===== config.mk =====
export PLATFORM = asap7
export DESIGN_NAME = blink_sequencer
export DESIGN_NICKNAME = d
export VERILOG_FILES = /design/src/rtl/blink_pkg.sv /design/src/rtl/blink_timer.sv /design/src/rtl/blink_sequencer.sv
export SDC_FILE = /design/constraint.sdc
export NUM_CORES = 1
export LEC_CHECK = 0
export BUFFER_PORTS_ARGS = -buffer_cell BUFx3_ASAP7_75t_R
export CAP_MARGIN = 15
export CORE_MARGIN = 3
export CORE_UTILIZATION = 50
export CORNER = BC
export CTS_BUF_LIST = BUFx4_ASAP7_75t_R BUFx8_ASAP7_75t_R
export DETAILED_ROUTE_END_ITERATION = 16
export PLACE_DENSITY = 0.73
export SYNTH_ARGS = -nofsm -noshare
export SYNTH_HDL_FRONTEND = slang
export SYNTH_SLANG_ARGS = --single-unit

===== constraint.sdc =====
# times in ps, capacitances in fF
create_clock -name system1000 -period 210 [get_ports system1000]
set_input_delay 42 -clock system1000 [delete_from_list [all_inputs] [get_ports system1000]]
set_output_delay 42 -clock system1000 [all_outputs]
set_load 0.5 [all_outputs]

===== src/rtl/blink_pkg.sv =====
// Shared types and default constants for the LED blink sequencer.
package blink_pkg;

  localparam int CNT_W_DEF      = 16;
  localparam int NUM_W_DEF      = 4;
  localparam int GAP_CYCLES_DEF = 1000;

  // Sequencer states; IDLE is the only state in which a command is taken.
  typedef enum logic [1:0] {
    IDLE = 2'd0,
    ON   = 2'd1,
    OFF  = 2'd2,
    GAP  = 2'd3
  } blink_state_t;

  // Command layout at the default widths, as presented by a host register.
  // 'repeat' is a language keyword, hence repeat_en.
  typedef struct packed {
    logic [CNT_W_DEF-1:0] on;
    logic [CNT_W_DEF-1:0] off;
    logic [NUM_W_DEF-1:0] count;
    logic                 repeat_en;
  } blink_cmd_t;

endpackage


===== src/rtl/blink_timer.sv =====
// Loadable down-counter shared by all timed sequencer states.
// Holds at zero instead of wrapping; load wins over counting.
module blink_timer
  import blink_pkg::*;
#(
  parameter int CNT_W = CNT_W_DEF
) (
  input  logic             clk,
  input  logic             rstn,
  input  logic             load,
  input  logic             enable,
  input  logic [CNT_W-1:0] load_val,
  output logic             zero
);

  logic [CNT_W-1:0] count_r;

  // Down-counter register: synchronous clear, load, or saturating decrement.
  always_ff @(posedge clk) begin
    if (!rstn) begin
      count_r <= {CNT_W{1'b0}};
    end else if (load) begin
      count_r <= load_val;
    end else if (enable && (count_r != {CNT_W{1'b0}})) begin
      count_r <= count_r - CNT_W'(1);
    end else begin
      count_r <= count_r;
    end
  end

  assign zero = (count_r == {CNT_W{1'b0}});

endmodule


===== src/rtl/blink_sequencer.sv =====
// Blink sequencer: turns queued on/off/count/repeat commands into the
// registered LED drive plus busy/done status for the blinker datapath.
module blink_sequencer
  import blink_pkg::*;
#(
  parameter int CNT_W      = CNT_W_DEF,
  parameter int NUM_W      = NUM_W_DEF,
  parameter int GAP_CYCLES = GAP_CYCLES_DEF
) (
  input  logic             system1000,
  input  logic             system1000_rstn,
  input  logic             cmd_valid,
  output logic             cmd_ready,
  input  logic [CNT_W-1:0] cmd_on,
  input  logic [CNT_W-1:0] cmd_off,
  input  logic [NUM_W-1:0] cmd_count,
  input  logic             cmd_repeat,
  input  logic             abort,
  output logic             led,
  output logic             busy,
  output logic             done
);

  // Same fields as blink_cmd_t, sized by this instance's parameters.
  typedef struct packed {
    logic [CNT_W-1:0] on;
    logic [CNT_W-1:0] off;
    logic [NUM_W-1:0] count;
    logic             repeat_en;
  } cmd_t;

  localparam logic [CNT_W-1:0] GAP_LOAD = CNT_W'(GAP_CYCLES - 1);

  blink_state_t     state_r;
  blink_state_t     next_state_s;
  cmd_t             cmd_r;
  logic [NUM_W-1:0] pulses_r;
  logic             led_r;
  logic             busy_r;
  logic             done_r;

  logic             accept_s;
  logic             pulse_dec_s;
  logic             pulse_reload_s;
  logic             discard_s;
  logic             done_s;
  logic             timer_load_s;
  logic [CNT_W-1:0] timer_val_s;
  logic             timer_zero_s;
  logic [CNT_W-1:0] on_clamp_s;
  logic [CNT_W-1:0] off_clamp_s;

  // Zero durations behave as one cycle so every state lasts at least a cycle.
  assign on_clamp_s  = (cmd_on  == {CNT_W{1'b0}}) ? CNT_W'(1) : cmd_on;
  assign off_clamp_s = (cmd_off == {CNT_W{1'b0}}) ? CNT_W'(1) : cmd_off;

  assign cmd_ready = (state_r == IDLE) && !abort;

  blink_timer #(
    .CNT_W (CNT_W)
  ) u_timer (
    .clk      (system1000),
    .rstn     (system1000_rstn),
    .load     (timer_load_s),
    .enable   (state_r != IDLE),
    .load_val (timer_val_s),
    .zero     (timer_zero_s)
  );

  // Next-state, timer reload and pulse-counter control; abort overrides all.
  always_comb begin
    next_state_s   = state_r;
    accept_s       = 1'b0;
    pulse_dec_s    = 1'b0;
    pulse_reload_s = 1'b0;
    discard_s      = 1'b0;
    done_s         = 1'b0;
    timer_load_s   = 1'b0;
    timer_val_s    = {CNT_W{1'b0}};
    case (state_r)
      IDLE: begin
        if (cmd_valid && !abort) begin
          accept_s = 1'b1;
          if (cmd_count == {NUM_W{1'b0}}) begin
            done_s = 1'b1;
          end else begin
            next_state_s = ON;
            timer_load_s = 1'b1;
            timer_val_s  = on_clamp_s - CNT_W'(1);
          end
        end else begin
          next_state_s = IDLE;
        end
      end
      ON: begin
        if (abort) begin
          next_state_s = IDLE;
          discard_s    = 1'b1;
        end else if (timer_zero_s) begin
          next_state_s = OFF;
          timer_load_s = 1'b1;
          timer_val_s  = cmd_r.off - CNT_W'(1);
        end else begin
          next_state_s = ON;
        end
      end
      OFF: begin
        if (abort) begin
          next_state_s = IDLE;
          discard_s    = 1'b1;
        end else if (timer_zero_s) begin
          if (pulses_r > NUM_W'(1)) begin
            next_state_s = ON;
            pulse_dec_s  = 1'b1;
            timer_load_s = 1'b1;
            timer_val_s  = cmd_r.on - CNT_W'(1);
          end else if (cmd_r.repeat_en) begin
            next_state_s = GAP;
            pulse_dec_s  = 1'b1;
            timer_load_s = 1'b1;
            timer_val_s  = GAP_LOAD;
          end else begin
            next_state_s = IDLE;
            pulse_dec_s  = 1'b1;
            done_s       = 1'b1;
          end
        end else begin
          next_state_s = OFF;
        end
      end
      GAP: begin
        if (abort) begin
          next_state_s = IDLE;
          discard_s    = 1'b1;
        end else if (timer_zero_s) begin
          next_state_s   = ON;
          pulse_reload_s = 1'b1;
          timer_load_s   = 1'b1;
          timer_val_s    = cmd_r.on - CNT_W'(1);
        end else begin
          next_state_s = GAP;
        end
      end
      default: begin
        next_state_s = IDLE;
        discard_s    = 1'b1;
      end
    endcase
  end

  // State, latched command, pulse counter and registered status outputs.
  always_ff @(posedge system1000) begin
    if (!system1000_rstn) begin
      state_r  <= IDLE;
      cmd_r    <= '{on: {CNT_W{1'b0}}, off: {CNT_W{1'b0}},
                    count: {NUM_W{1'b0}}, repeat_en: 1'b0};
      pulses_r <= {NUM_W{1'b0}};
      led_r    <= 1'b0;
      busy_r   <= 1'b0;
      done_r   <= 1'b0;
    end else begin
      state_r <= next_state_s;
      led_r   <= (next_state_s == ON);
      busy_r  <= (next_state_s != IDLE);
      done_r  <= done_s;
      if (accept_s) begin
        cmd_r    <= '{on: on_clamp_s, off: off_clamp_s,
                      count: cmd_count, repeat_en: cmd_repeat};
        pulses_r <= cmd_count;
      end else if (discard_s) begin
        cmd_r    <= '{on: {CNT_W{1'b0}}, off: {CNT_W{1'b0}},
                      count: {NUM_W{1'b0}}, repeat_en: 1'b0};
        pulses_r <= {NUM_W{1'b0}};
      end else if (pulse_reload_s) begin
        pulses_r <= cmd_r.count;
      end else if (pulse_dec_s) begin
        pulses_r <= pulses_r - NUM_W'(1);
      end else begin
        pulses_r <= pulses_r;
      end
    end
  end

  assign led  = led_r;
  assign busy = busy_r;
  assign done = done_r;

endmodule


===== asap7_excerpts/config.mk =====
# Excerpt of asap7/config.mk
# The design's config.mk overrides what is set with ?=.
export DONT_USE_CELLS          = *x1p*_ASAP7* *xp*_ASAP7*
export DONT_USE_CELLS          += SDF* ICG*
export MIN_ROUTING_LAYER       ?= M2
export MIN_CLK_ROUTING_LAYER   ?= M4
export MAX_ROUTING_LAYER       ?= M7

===== asap7_excerpts/tech.lef =====
# Excerpt of asap7/lef/asap7_tech_1x_201209.lef
LAYER M2
  TYPE ROUTING ;
  DIRECTION HORIZONTAL ;
  WIDTH 0.018 ;
  PITCH 0.045 0.036 ;
END M2
LAYER M3
  TYPE ROUTING ;
  DIRECTION VERTICAL ;
  PITCH 0.036 ;
  WIDTH 0.018 ;
END M3
LAYER M4
  TYPE ROUTING ;
  DIRECTION HORIZONTAL ;
  PITCH 0.048 ;
  WIDTH 0.024 ;
END M4
LAYER M5
  TYPE ROUTING ;
  DIRECTION VERTICAL ;
  PITCH 0.048 ;
  WIDTH 0.024 ;
END M5
LAYER M6
  TYPE ROUTING ;
  DIRECTION HORIZONTAL ;
  PITCH 0.064 ;
  WIDTH 0.032 ;
END M6
LAYER M7
  TYPE ROUTING ;
  DIRECTION VERTICAL ;
  PITCH 0.064 ;
  WIDTH 0.032 ;
  TYPE ROUTING ;
  DIRECTION VERTICAL ;
END M7
# Excerpt of asap7/lef/asap7sc7p5t_28_R_1x_220121a.lef
SITE asap7sc7p5t
  CLASS CORE ;
  SIZE 0.054 BY 0.270 ;
END asap7sc7p5t

===== asap7_excerpts/setRC.tcl =====
# Excerpt of asap7/setRC.tcl
# Resistance in kohm and capacitance in fF, per um of wire. Final timing uses extracted values instead.
set_layer_rc -layer M2 -resistance 4.62311E-02 -capacitance 1.84542E-01
set_layer_rc -layer M3 -resistance 3.63251E-02 -capacitance 1.53955E-01
set_layer_rc -layer M4 -resistance 2.03083E-02 -capacitance 1.89434E-01
set_layer_rc -layer M5 -resistance 1.93005E-02 -capacitance 1.71593E-01
set_layer_rc -layer M6 -resistance 1.18619E-02 -capacitance 1.76146E-01
set_layer_rc -layer M7 -resistance 1.25311E-02 -capacitance 1.47030E-01
set_wire_rc -signal -resistance 3.23151E-02 -capacitance 1.73323E-01
set_wire_rc -clock -resistance 5.13971E-02 -capacitance 1.44549E-01

===== asap7_excerpts/cells.lib =====
/* An excerpt, not the whole library; the values are those that the flow read. It holds, for a
   selection of cell families, the type with the most total area after synthesis (run 1). It also
   covers part of the worst setup path after layout (run 1). Some of that path's arcs have their
   delay table, with only the index points near the path's slews and loads. Of an arc's conditions,
   only those that set its delay on the path are kept. All files have the units and conditions of
   the first. Everything else is left out. */
/* asap7/lib/NLDM/asap7sc7p5t_AO_RVT_FF_nldm_211120.lib.gz */
library (asap7sc7p5t_AO_RVT_FF_nldm_211120) {
  delay_model : table_lookup;
  capacitive_load_unit (1,ff);
  leakage_power_unit : "1pW";
  time_unit : "1ps";
  voltage_unit : "1V";
  input_threshold_pct_fall : 50;
  input_threshold_pct_rise : 50;
  nom_temperature : 0;
  nom_voltage : 0.77;
  output_threshold_pct_fall : 50;
  output_threshold_pct_rise : 50;
  slew_lower_threshold_pct_fall : 10;
  slew_lower_threshold_pct_rise : 10;
  slew_upper_threshold_pct_fall : 90;
  slew_upper_threshold_pct_rise : 90;
  operating_conditions (PVT_0P77V_0C) {
    process : 1;
    temperature : 0;
    voltage : 0.77;
  }
  lu_table_template (delay_template_7x7_x1) {
    variable_1 : input_net_transition;
    variable_2 : total_output_net_capacitance;
  }
  cell (AO21x2_ASAP7_75t_R) {
    area : 0.10206;
    pin (Y) {
      direction : output;
      function : "(A1 * A2) + (B)";
      max_capacitance : 92.16;
      timing () {
        related_pin : "B";
        timing_sense : positive_unate;
        timing_type : combinational;
        when : "(!A1 * A2)";
        cell_rise (delay_template_7x7_x1) {
          index_1 ("10, 20, 40");
          index_2 ("2.88, 5.76");
          values ( \
            "15.6574, 19.7166", \
            "18.2653, 22.3374", \
            "21.8314, 25.9568" \
          );
        }
      }
    }
    pin (A1) {
      direction : input;
      capacitance : 0.619635;
    }
    pin (A2) {
      direction : input;
      capacitance : 0.635558;
    }
    pin (B) {
      direction : input;
      capacitance : 0.635811;
    }
  }
  cell (AO32x1_ASAP7_75t_R) {
    area : 0.11664;
    leakage_power () {
      value : 81.0493;
    }
    pin (Y) {
      direction : output;
      function : "(A1 * A2 * A3) + (B1 * B2)";
      max_capacitance : 46.08;
    }
    pin (A1) {
      direction : input;
      capacitance : 0.555933;
    }
    pin (A2) {
      direction : input;
      capacitance : 0.469737;
    }
    pin (A3) {
      direction : input;
      capacitance : 0.517448;
    }
    pin (B1) {
      direction : input;
      capacitance : 0.485909;
    }
    pin (B2) {
      direction : input;
      capacitance : 0.443089;
    }
  }
}
/* asap7/lib/NLDM/asap7sc7p5t_INVBUF_RVT_FF_nldm_220122.lib.gz */
library (asap7sc7p5t_INVBUF_RVT_FF_nldm_211120) {
  lu_table_template (delay_template_7x7_x1) {
    variable_1 : input_net_transition;
    variable_2 : total_output_net_capacitance;
  }
  cell (BUFx6f_ASAP7_75t_R) {
    area : 0.1458;
    pin (Y) {
      direction : output;
      function : "A";
      max_capacitance : 184.32;
      timing () {
        related_pin : "A";
        timing_sense : positive_unate;
        timing_type : combinational;
        cell_rise (delay_template_7x7_x1) {
          index_1 ("5, 10, 20");
          index_2 ("5.76, 11.52, 23.04");
          values ( \
            "12.8783, 15.8158, 21.211", \
            "14.4453, 17.3573, 22.7503", \
            "17.0001, 19.9247, 25.3504" \
          );
        }
      }
    }
    pin (A) {
      direction : input;
      capacitance : 1.33316;
    }
  }
}
/* asap7/lib/NLDM/asap7sc7p5t_OA_RVT_FF_nldm_211120.lib.gz */
library (asap7sc7p5t_OA_RVT_FF_nldm_211120) {
  lu_table_template (delay_template_7x7_x1) {
    variable_1 : input_net_transition;
    variable_2 : total_output_net_capacitance;
  }
  cell (OA211x2_ASAP7_75t_R) {
    area : 0.11664;
    pin (Y) {
      direction : output;
      function : "(A1 * B * C) + (A2 * B * C)";
      max_capacitance : 92.16;
      timing () {
        related_pin : "A2";
        timing_sense : positive_unate;
        timing_type : combinational;
        cell_rise (delay_template_7x7_x1) {
          index_1 ("5, 10, 20");
          index_2 ("1.44, 2.88");
          values ( \
            "18.9111, 21.8162", \
            "20.1129, 22.9737", \
            "22.9453, 25.7867" \
          );
        }
      }
    }
    pin (A1) {
      direction : input;
      capacitance : 0.541166;
    }
    pin (A2) {
      direction : input;
      capacitance : 0.570419;
    }
    pin (B) {
      direction : input;
      capacitance : 0.437017;
    }
    pin (C) {
      direction : input;
      capacitance : 0.447261;
    }
  }
}
/* asap7/lib/NLDM/asap7sc7p5t_SIMPLE_RVT_FF_nldm_211120.lib.gz */
library (asap7sc7p5t_SIMPLE_RVT_FF_nldm_250407) {
  lu_table_template (delay_template_7x7) {
    variable_1 : input_net_transition;
    variable_2 : total_output_net_capacitance;
  }
  cell (AND4x2_ASAP7_75t_R) {
    area : 0.11664;
    pin (Y) {
      direction : output;
      function : "(A * B * C * D)";
      max_capacitance : 92.16;
      timing () {
        related_pin : "A";
        timing_sense : positive_unate;
        timing_type : combinational;
        cell_rise (delay_template_7x7) {
          index_1 ("20, 40");
          index_2 ("2.88, 5.76");
          values ( \
            "30.9214, 36.2378", \
            "35.8135, 41.1713" \
          );
        }
      }
    }
    pin (A) {
      direction : input;
      capacitance : 0.656848;
    }
    pin (B) {
      direction : input;
      capacitance : 0.613642;
    }
    pin (C) {
      direction : input;
      capacitance : 0.611367;
    }
    pin (D) {
      direction : input;
      capacitance : 0.629098;
    }
  }
  cell (OR3x1_ASAP7_75t_R) {
    area : 0.08748;
    pin (Y) {
      direction : output;
      function : "(A) + (B) + (C)";
      max_capacitance : 46.08;
      timing () {
        related_pin : "A";
        timing_sense : positive_unate;
        timing_type : combinational;
        cell_rise (delay_template_7x7) {
          index_1 ("10, 20");
          index_2 ("0.72, 1.44, 2.88");
          values ( \
            "11.3922, 13.4754, 17.3826", \
            "13.3136, 15.4268, 19.3875" \
          );
        }
      }
    }
    pin (A) {
      direction : input;
      capacitance : 0.653695;
    }
    pin (B) {
      direction : input;
      capacitance : 0.613187;
    }
    pin (C) {
      direction : input;
      capacitance : 0.646268;
    }
  }
  cell (XNOR2x2_ASAP7_75t_R) {
    area : 0.16038;
    cell_leakage_power : 154.365;
    leakage_power () {
      value : 154.365;
    }
    pin (Y) {
      direction : output;
      function : "(A * B) + (!A * !B)";
      max_capacitance : 92.16;
    }
    pin (A) {
      direction : input;
      capacitance : 1.08224;
    }
    pin (B) {
      direction : input;
      capacitance : 1.01434;
    }
  }
}
/* asap7/lib/NLDM/asap7sc7p5t_SEQ_RVT_FF_nldm_220123.lib */
library (asap7sc7p5t_SEQ_RVT_FF_nldm_220123) {
  lu_table_template (delay_template_7x7) {
    variable_1 : input_net_transition;
    variable_2 : total_output_net_capacitance;
  }
  cell (DFFHQNx1_ASAP7_75t_R) {
    area : 0.2916;
    leakage_power () {
      value : 150.698;
    }
    pin (QN) {
      direction : output;
      function : "IQN";
      max_capacitance : 46.08;
      timing () {
        related_pin : "CLK";
        timing_sense : non_unate;
        timing_type : rising_edge;
        cell_rise (delay_template_7x7) {
          index_1 ("10, 20");
          index_2 ("1.44, 2.88");
          values ( \
            "38.6193, 44.0722", \
            "41.225, 46.6707" \
          );
        }
      }
    }
    pin (CLK) {
      direction : input;
      capacitance : 0.52201;
    }
    pin (D) {
      direction : input;
      capacitance : 0.62135;
    }
    ff (IQN,IQNN) {
      clocked_on : "CLK";
      next_state : "!D";
    }
  }
}

Use of the excerpt's cells after synthesis (run 1):

Cells by type
* DFFHQNx1: number 62, area of all instances 18.079 sq um
* XNOR2x2: number 42, area of all instances 6.736 sq um
* AO32x1: number 44, area of all instances 5.132 sq um
* OA211x2: number 19, area of all instances 2.216 sq um
* OR3x1: number 19, area of all instances 1.662 sq um
* BUFx6f: number 1, area of all instances 0.146 sq um
* AND4x2: number 1, area of all instances 0.117 sq um
* AO21x2: number 1, area of all instances 0.102 sq um
* other types (26): number 331, area of all instances 29.699 sq um
* all cells: number 520, area of all instances 63.890 sq um

Worst setup path after layout (run 1), arc by arc:

Extracted parasitics: loads include the wires, and delays are computed at the effective capacitance, not at the whole load.

* path type: register to register
* launch clock arrival: 46.1 ps

Arcs
* DFFHQNx1: timing arc CLK -> QN, edges rise -> rise, wire delay to the input 0.0 ps, input slew 16.4 ps, load 2.02 fF, cell delay 42.4 ps
* AND5x2: timing arc E -> Y, edges rise -> rise, wire delay to the input 0.2 ps, input slew 21.0 ps, load 6.46 fF, cell delay 38.7 ps
* AND4x2: timing arc A -> Y, edges rise -> rise, wire delay to the input 1.0 ps, input slew 28.0 ps, load 2.90 fF, cell delay 32.7 ps
* AO21x2: timing arc B -> Y, edges rise -> rise, wire delay to the input 0.5 ps, input slew 17.0 ps, load 4.10 fF, cell delay 19.0 ps
* BUFx6f: timing arc A -> Y, edges rise -> rise, wire delay to the input 0.4 ps, input slew 16.9 ps, load 7.97 fF, cell delay 17.0 ps
* OR3x1: timing arc A -> Y, edges rise -> rise, wire delay to the input 0.8 ps, input slew 12.3 ps, load 0.51 fF, cell delay 11.2 ps
* OA211x2: timing arc C -> Y, edges rise -> rise, wire delay to the input 0.0 ps, input slew 5.7 ps, load 0.73 fF, cell delay 18.9 ps
* OA211x2: timing arc A2 -> Y, edges rise -> rise, wire delay to the input 0.1 ps, input slew 7.9 ps, load 0.74 fF, cell delay 18.2 ps

* arrival: 247.4 ps
* required time: 248.4 ps
* setup slack: 1.0 ps

==> out/qor.csv, run 1 <==
metric,value,unit
syn_inst,520,
slew_headroom,70.31,%
vdd_drop_max,0.007825,V
status,"complete, no violations",
wirelength,1691,um
cap_violations,0,
worst_pin_slew,95.00,ps
die_h,17.30,um
yosys.area.top_type,DFFHQNx1,
avgRoutedWirePerCell,2.237,um
place_congestion,0.6191,
reg2reg_depth,7,
yosysUniqueCellTypes,34,
insertion_delay,47,ps
cpPeakStageDelay,42,ps
syn_to_final_growth,27.70,%
powerDensity,18830,nW/um^2
clk_pin_slew,16,ps
global_route.usage.total,6.560,%
cp_max_fo,9,
drc,0,
yosysSeqAreaShare,28.30,%
core_area,121.3,um^2
period_share,99.53,%
fillers,655,
grt_max_degree,61,
fmax,4.784,GHz
drt-initial-drc-count,112,
fin_cells,756,
worstPathCellList,AND5x2 > AND4x2 > AO21x2 > BUFx6f > OR3x1 > OA211x2 > OA211x2,
clockRootBuffer,BUFx4,
vias,5598,
io_pins,45,
grt_pass1_wl,2588,um
cp-end-kind,flop,
synth.area.top_cells,"DFFHQNx1, XNOR2x2, AO32x1",
h-tree-depth,3,
period_minus_slack,209.0,ps
row_count,40,
synth_area,63.89,um^2
ant_nets,0,
synth_fp_nets,561,
initial_core_util,52.67,%
start_kind,flop,
ys_ff_latch,62,
cp.required,248,ps
hold_viol,0,
grt_pass1_vias,5268,
avgSynthCellArea,0.1229,um^2
rsz0062_at_grt,true,
viasPerCell,7.405,
worstSetupPathType,reg2reg,
crit_arrival,247,ps
port_buffers,44,
place_hpwl,1283,um
numCtsBuffers,9,
antenna_cells,0,
skew,3.782,ps
total_power,1.537,mW
drv_slew,0,
setup_viol,0,
synth.top_cell.area_share,28.30,%
drtPass1Iterations,4,
grt_overflow,0,
clock_sinks,62,
dp_cells,726,
nets,712,
p_leak,60.36,nW
tritoncts,built,
yosys_warnings,1,
drive_gt1_share,51.48,%
hold_buffers,0,
hold_path_depth,3,
slowest_stage,DFFHQNx1,
min_path_type,in2reg,
cts_buffer_depth,2,
dieArea,299.4,um^2
cp_common_cell,OA211x2,
die_x,17.30,um
==> final timing paths <==
path	start	endpoint	slack, ps
setup / recovery	u_timer.count_r[7]	u_timer.count_r[3]	1
hold / removal	system1000_rstn	pulses_r[0]	20
setup reg to reg	u_timer.count_r[7]	u_timer.count_r[3]	1
hold reg to reg	state_r[0]	done	51
==> cell usage in the layout, fill, tap and decap left out, types with 2 or more instances in the layout <==
| cell | count |
|---|---|
| OAI21x1 | 5 |
| OA21x2 | 19 |
| BUFx6f | 10 |
| AND2x4 | 2 |
| AOI21x1 | 10 |
| INVx2 | 4 |
| NAND3x1 | 3 |
| NOR2x1 | 8 |
| NAND2x1 | 19 |
| NOR3x1 | 2 |
| AND2x2 | 54 |
| AND4x2 | 4 |
| OR5x1 | 4 |
| OR4x1 | 14 |
| XOR2x2 | 2 |
| XNOR2x2 | 42 |
| AO221x1 | 5 |
| OA31x2 | 2 |
| AO21x1 | 22 |
| AND3x1 | 26 |
| INVx1 | 57 |
| OR2x2 | 8 |
| AND3x2 | 2 |
| OR3x1 | 19 |
| AND5x1 | 2 |
| BUFx4 | 10 |
| OA211x2 | 19 |
| OA221x2 | 2 |
| BUFx3 | 155 |
| AO32x1 | 44 |
| BUFx8 | 2 |
| AND5x2 | 2 |
| AO22x1 | 5 |
| DFFHQNx1 | 61 |
| AND4x1 | 21 |
==> registers in the layout, summed over array words and instances, names as in the netlist <==
signal,flops
done,1
pulses_r,4
u_timer.count_r,16
state_r,2
cmd_r,37
led,1
busy,1
==> critical path, delay by kind of cell (launching register included) <==
family	cells	cell delay (ps)
AO/OA/AOI/OAI	3	56
AND/OR/NAND/NOR	3	83
flip-flops	1	42
buffers and inverters	1	17
==> metrics by stage <==
stage	utilization (%)	setup WS, ps	hold slack, ps	instance area [um^2]	TNS (ps)
2_1_floorplan	-	-18.68	47.79	63.93	-183.9
3_3_place_gp	64.11	-14.99	42.31	77.77	-106.6
3_5_place_dp	64.11	-16.98	42.58	77.77	-135.2
4_1_cts	66.32	0.5906	19.39	80.45	0
5_1_grt	67.26	-2.541	18.15	81.59	-4.837
6_report	67.26	0.9892	19.76	81.59	0
==> Yosys cell counts (all sizes together) <==
library cell	instances
OA31	2
OR4	14
NAND2	20
OR5	4
NAND3	4
AND5	4
OR3	19
AND3	29
AO32	44
OA211	19
OR2	8
AOI21	10
OA21	19
DFFHQN	62
NOR3	2
OAI21	5
BUF	27
AOI211	1
NOR2	9
OA221	2
AO22	5
XNOR2	42
XOR2	2
INV	58
AND2	56
AO221	5
AO21	23
AND4	25
==> cell type report <==
| class | count | area, um^2 | area share (%) |
|---|---|---|---|
| Clock inverter | 4 | 0.2624 | 0.3217 |
| Inverter | 58 | 2.552 | 3.127 |
| Timing Repair Buffer | 166 | 15.09 | 18.50 |
| Sequential cell | 62 | 18.09 | 22.18 |
| Clock buffer | 12 | 1.371 | 1.680 |
| Tap cell | 80 | 2.333 | 2.859 |
| Multi-Input combinational cell | 374 | 41.89 | 51.34 |
==> timing repair <==
item,4_1_cts,5_1_grt
pin swaps,3,10
endpoints found under the setup margin,11,28
gates resized for setup,5,15
gates cloned,1,1
setup buffers,9,4
==> kinds of logic (layout without fill, tap and decap cells) <==
| logic type | count (synthesis) | count (layout) | share of synthesized area (%) |
|---|---|---|---|
| flops | 62 | 62 | 28.30 |
| xor+xnor | 44 | 44 | 11.05 |
| simple gates | 194 | 195 | 28.89 |
| buf+inv | 85 | 240 | 7.462 |
| compound gates | 135 | 135 | 24.30 |
==> layer usage <==
layer	GRT usage (%)	wire [um]
M4	2.643	213
M6	0	0
M3	13.39	821
M5	2.221	76
M7	0	0
M2	13.49	579
==> report_power, final <==
group | switching [mW] | total [mW] | internal, mW
Sequential | 0.0239 | 0.518 | 0.495
Combinational | 0.288 | 0.687 | 0.399
Clock | 0.168 | 0.331 | 0.163
Total | 0.480 | 1.54 | 1.06
Note: power is estimated with default switching activity, not from simulation.
==> run 2: changes to the inputs <==
- CORE_UTILIZATION: 50 -> 56
- PLACE_DENSITY: 0.73 -> 0.8
==> run 2 against run 1 <==
Compared with the run above:
- the run now ends with setup timing unresolved
- setup slack lost 1.5 ps
- die area shrank 7.1%
- utilization is 7.8 points higher
- final cell count rose by 0.26%
==> out/qor.csv, run 2 (synthesis gave the netlist of run 1 again) <==
metric,value,unit
status,"complete, but fails checks",
violations,setup timing,
core_area,109.1,um^2
period_minus_slack,210.5,ps
cp_max_fo,6,
numCtsBuffers,9,
die_h,16.68,um
avgRoutedWirePerCell,2.220,um
cp-end-kind,flop,
grt_max_degree,61,
p_leak,61.15,nW
crit_arrival,256,ps
hold_slack,17.00,ps
cpPeakStageDelay,44,ps
hold_viol,0,
m2Wirelength,546,um
hold_buffers,0,
nets,718,
ant_nets,0,
cts_buffer_depth,2,
drive_gt1_share,51.76,%
largest_reg_flops,37,
syn_to_final_growth,28.18,%
slowest_stage,DFFHQNx1,
min_path_type,in2reg,
route.m3.wl,804,um
grt_overflow,0,
h-tree-depth,3,
dieArea,278.3,um^2
initial_core_util,58.54,%
place_congestion,0.5961,
fin_cells,758,
clockRootBuffer,BUFx4,
regMostFlops,cmd_r,
setup_slack,-0.5281,ps
die_x,16.68,um
dp_cells,722,
vias,5764,
place_hpwl,1245,um
start_kind,flop,
reg2reg_slack,-0.5,ps
layout_commonest_cell,BUFx3,
clock_sinks,62,
fmax,4.750,GHz
global_route.usage.total,6.886,%
slew_headroom,69.83,%
powerDensity,18840,nW/um^2
cp.required,255,ps
grt_pass1_wl,2538,um
worstSetupPathType,reg2reg,
reg2reg_to,u_timer.count_r[14],
reg_top3,"cmd_r (37), u_timer.count_r (16), pulses_r (4)",
wirelength,1683,um
reg2reg_depth,7,
antenna_cells,0,
vdd_drop_max,0.006817,V
insertion_delay,47,ps
placed_cell_area,77.77,um^2
row_count,38,
rsz0062_at_grt,true,
clk_pin_slew,17,ps
drt-initial-drc-count,250,
worstPathCellList,AND5x2 > BUFx3 > AND5x1 > XNOR2x2 > OA21x2 > AO21x1 > OA211x2,
period_share,100.3,%
skew,3.259,ps
viasPerCell,7.604,
final_area,81.90,um^2
setup.worst_path.end,u_timer.count_r[14],
grt_pass1_vias,5253,
port_buffers,44,
final_cell_mix,"BUFx3, DFFHQNx1, INVx1",
drc,0,
tritoncts,built,
drtPass1Iterations,4,
io_pins,45,
crit_start,u_timer.count_r[7],
setup_viol,1,
reg2reg_from,u_timer.count_r[7],
worst_pin_slew,96.55,ps
cap_violations,0,
dr_wl_m4,240,um
drv_slew,0,
-- run 2: what timing repair did --
item / in CTS / in global routing
gates cloned: 1 / 2
pin swaps: 3 / 8
endpoints found under the setup margin: 12 / 52
setup buffers: 8 / 11
gates resized for setup: 7 / 11
-- run 2: stage by stage --
step	setup WS (ps)	util [%]	TNS (ps)	power, mW
floorplan	-18.68	-	-183.9	1.004
global placement	-14.77	71.25	-120.1	1.165
detailed placement	-16.03	71.25	-157.0	1.172
CTS	-0.1854	73.72	-0.1854	1.513
global route	-4.134	75.03	-14.88	1.577
finish	-0.5281	75.03	-0.5281	1.543
-- run 2: how the worst min path moves through the flow --
stage / from / endpoint / slack (ps) / cells after the start
3_3_place_gp: state_r[0] / done / 42 / 1
4_1_cts: system1000_rstn / pulses_r[0] / 18 / 3
5_1_grt: system1000_rstn / pulses_r[0] / 19 / 3
6_report: system1000_rstn / pulses_r[0] / 17 / 3
3_5_place_dp: state_r[0] / done / 42 / 1
2_1_floorplan: u_timer.count_r[2] / u_timer.count_r[2] / 48 / 2
-- run 2: report_power, final --
| part | internal, mW | switching, mW |
|---|---|---|
| clock | 0.174 | 0.168 |
| sequential | 0.495 | 0.0257 |
| combinational | 0.395 | 0.285 |
| total | 1.06 | 0.479 |
-- run 2: area by class of cell --
cell class	instances	area, um^2
flip-flops and latches	62	18.11
multi-input cells	374	41.68
clock buffers	13	1.473
well taps	76	2.216
clock inverters	3	0.2187
inverters	58	2.552
repair buffers	172	15.64
fillers	513	27.25
-- run 2: critical path: cells and delay by family (launching register included) --
family,cells,cell delay (ps)
xor+xnor,1,26
flops,1,44
compound gates,3,53
buf+inv,1,19
simple gates,2,66
-- run 2: routing by layer --
layer | GRT usage, % | share of wire, % | vias to the layer above
M1 | - | - | 2213
M2 | 14.26 | 32 | 3027
M3 | 13.67 | 48 | 452
M4 | 2.687 | 14 | 70
M5 | 2.868 | 5.3 | 2
M6 | 0 | 0 | 0
M7 | 0 | 0 | -
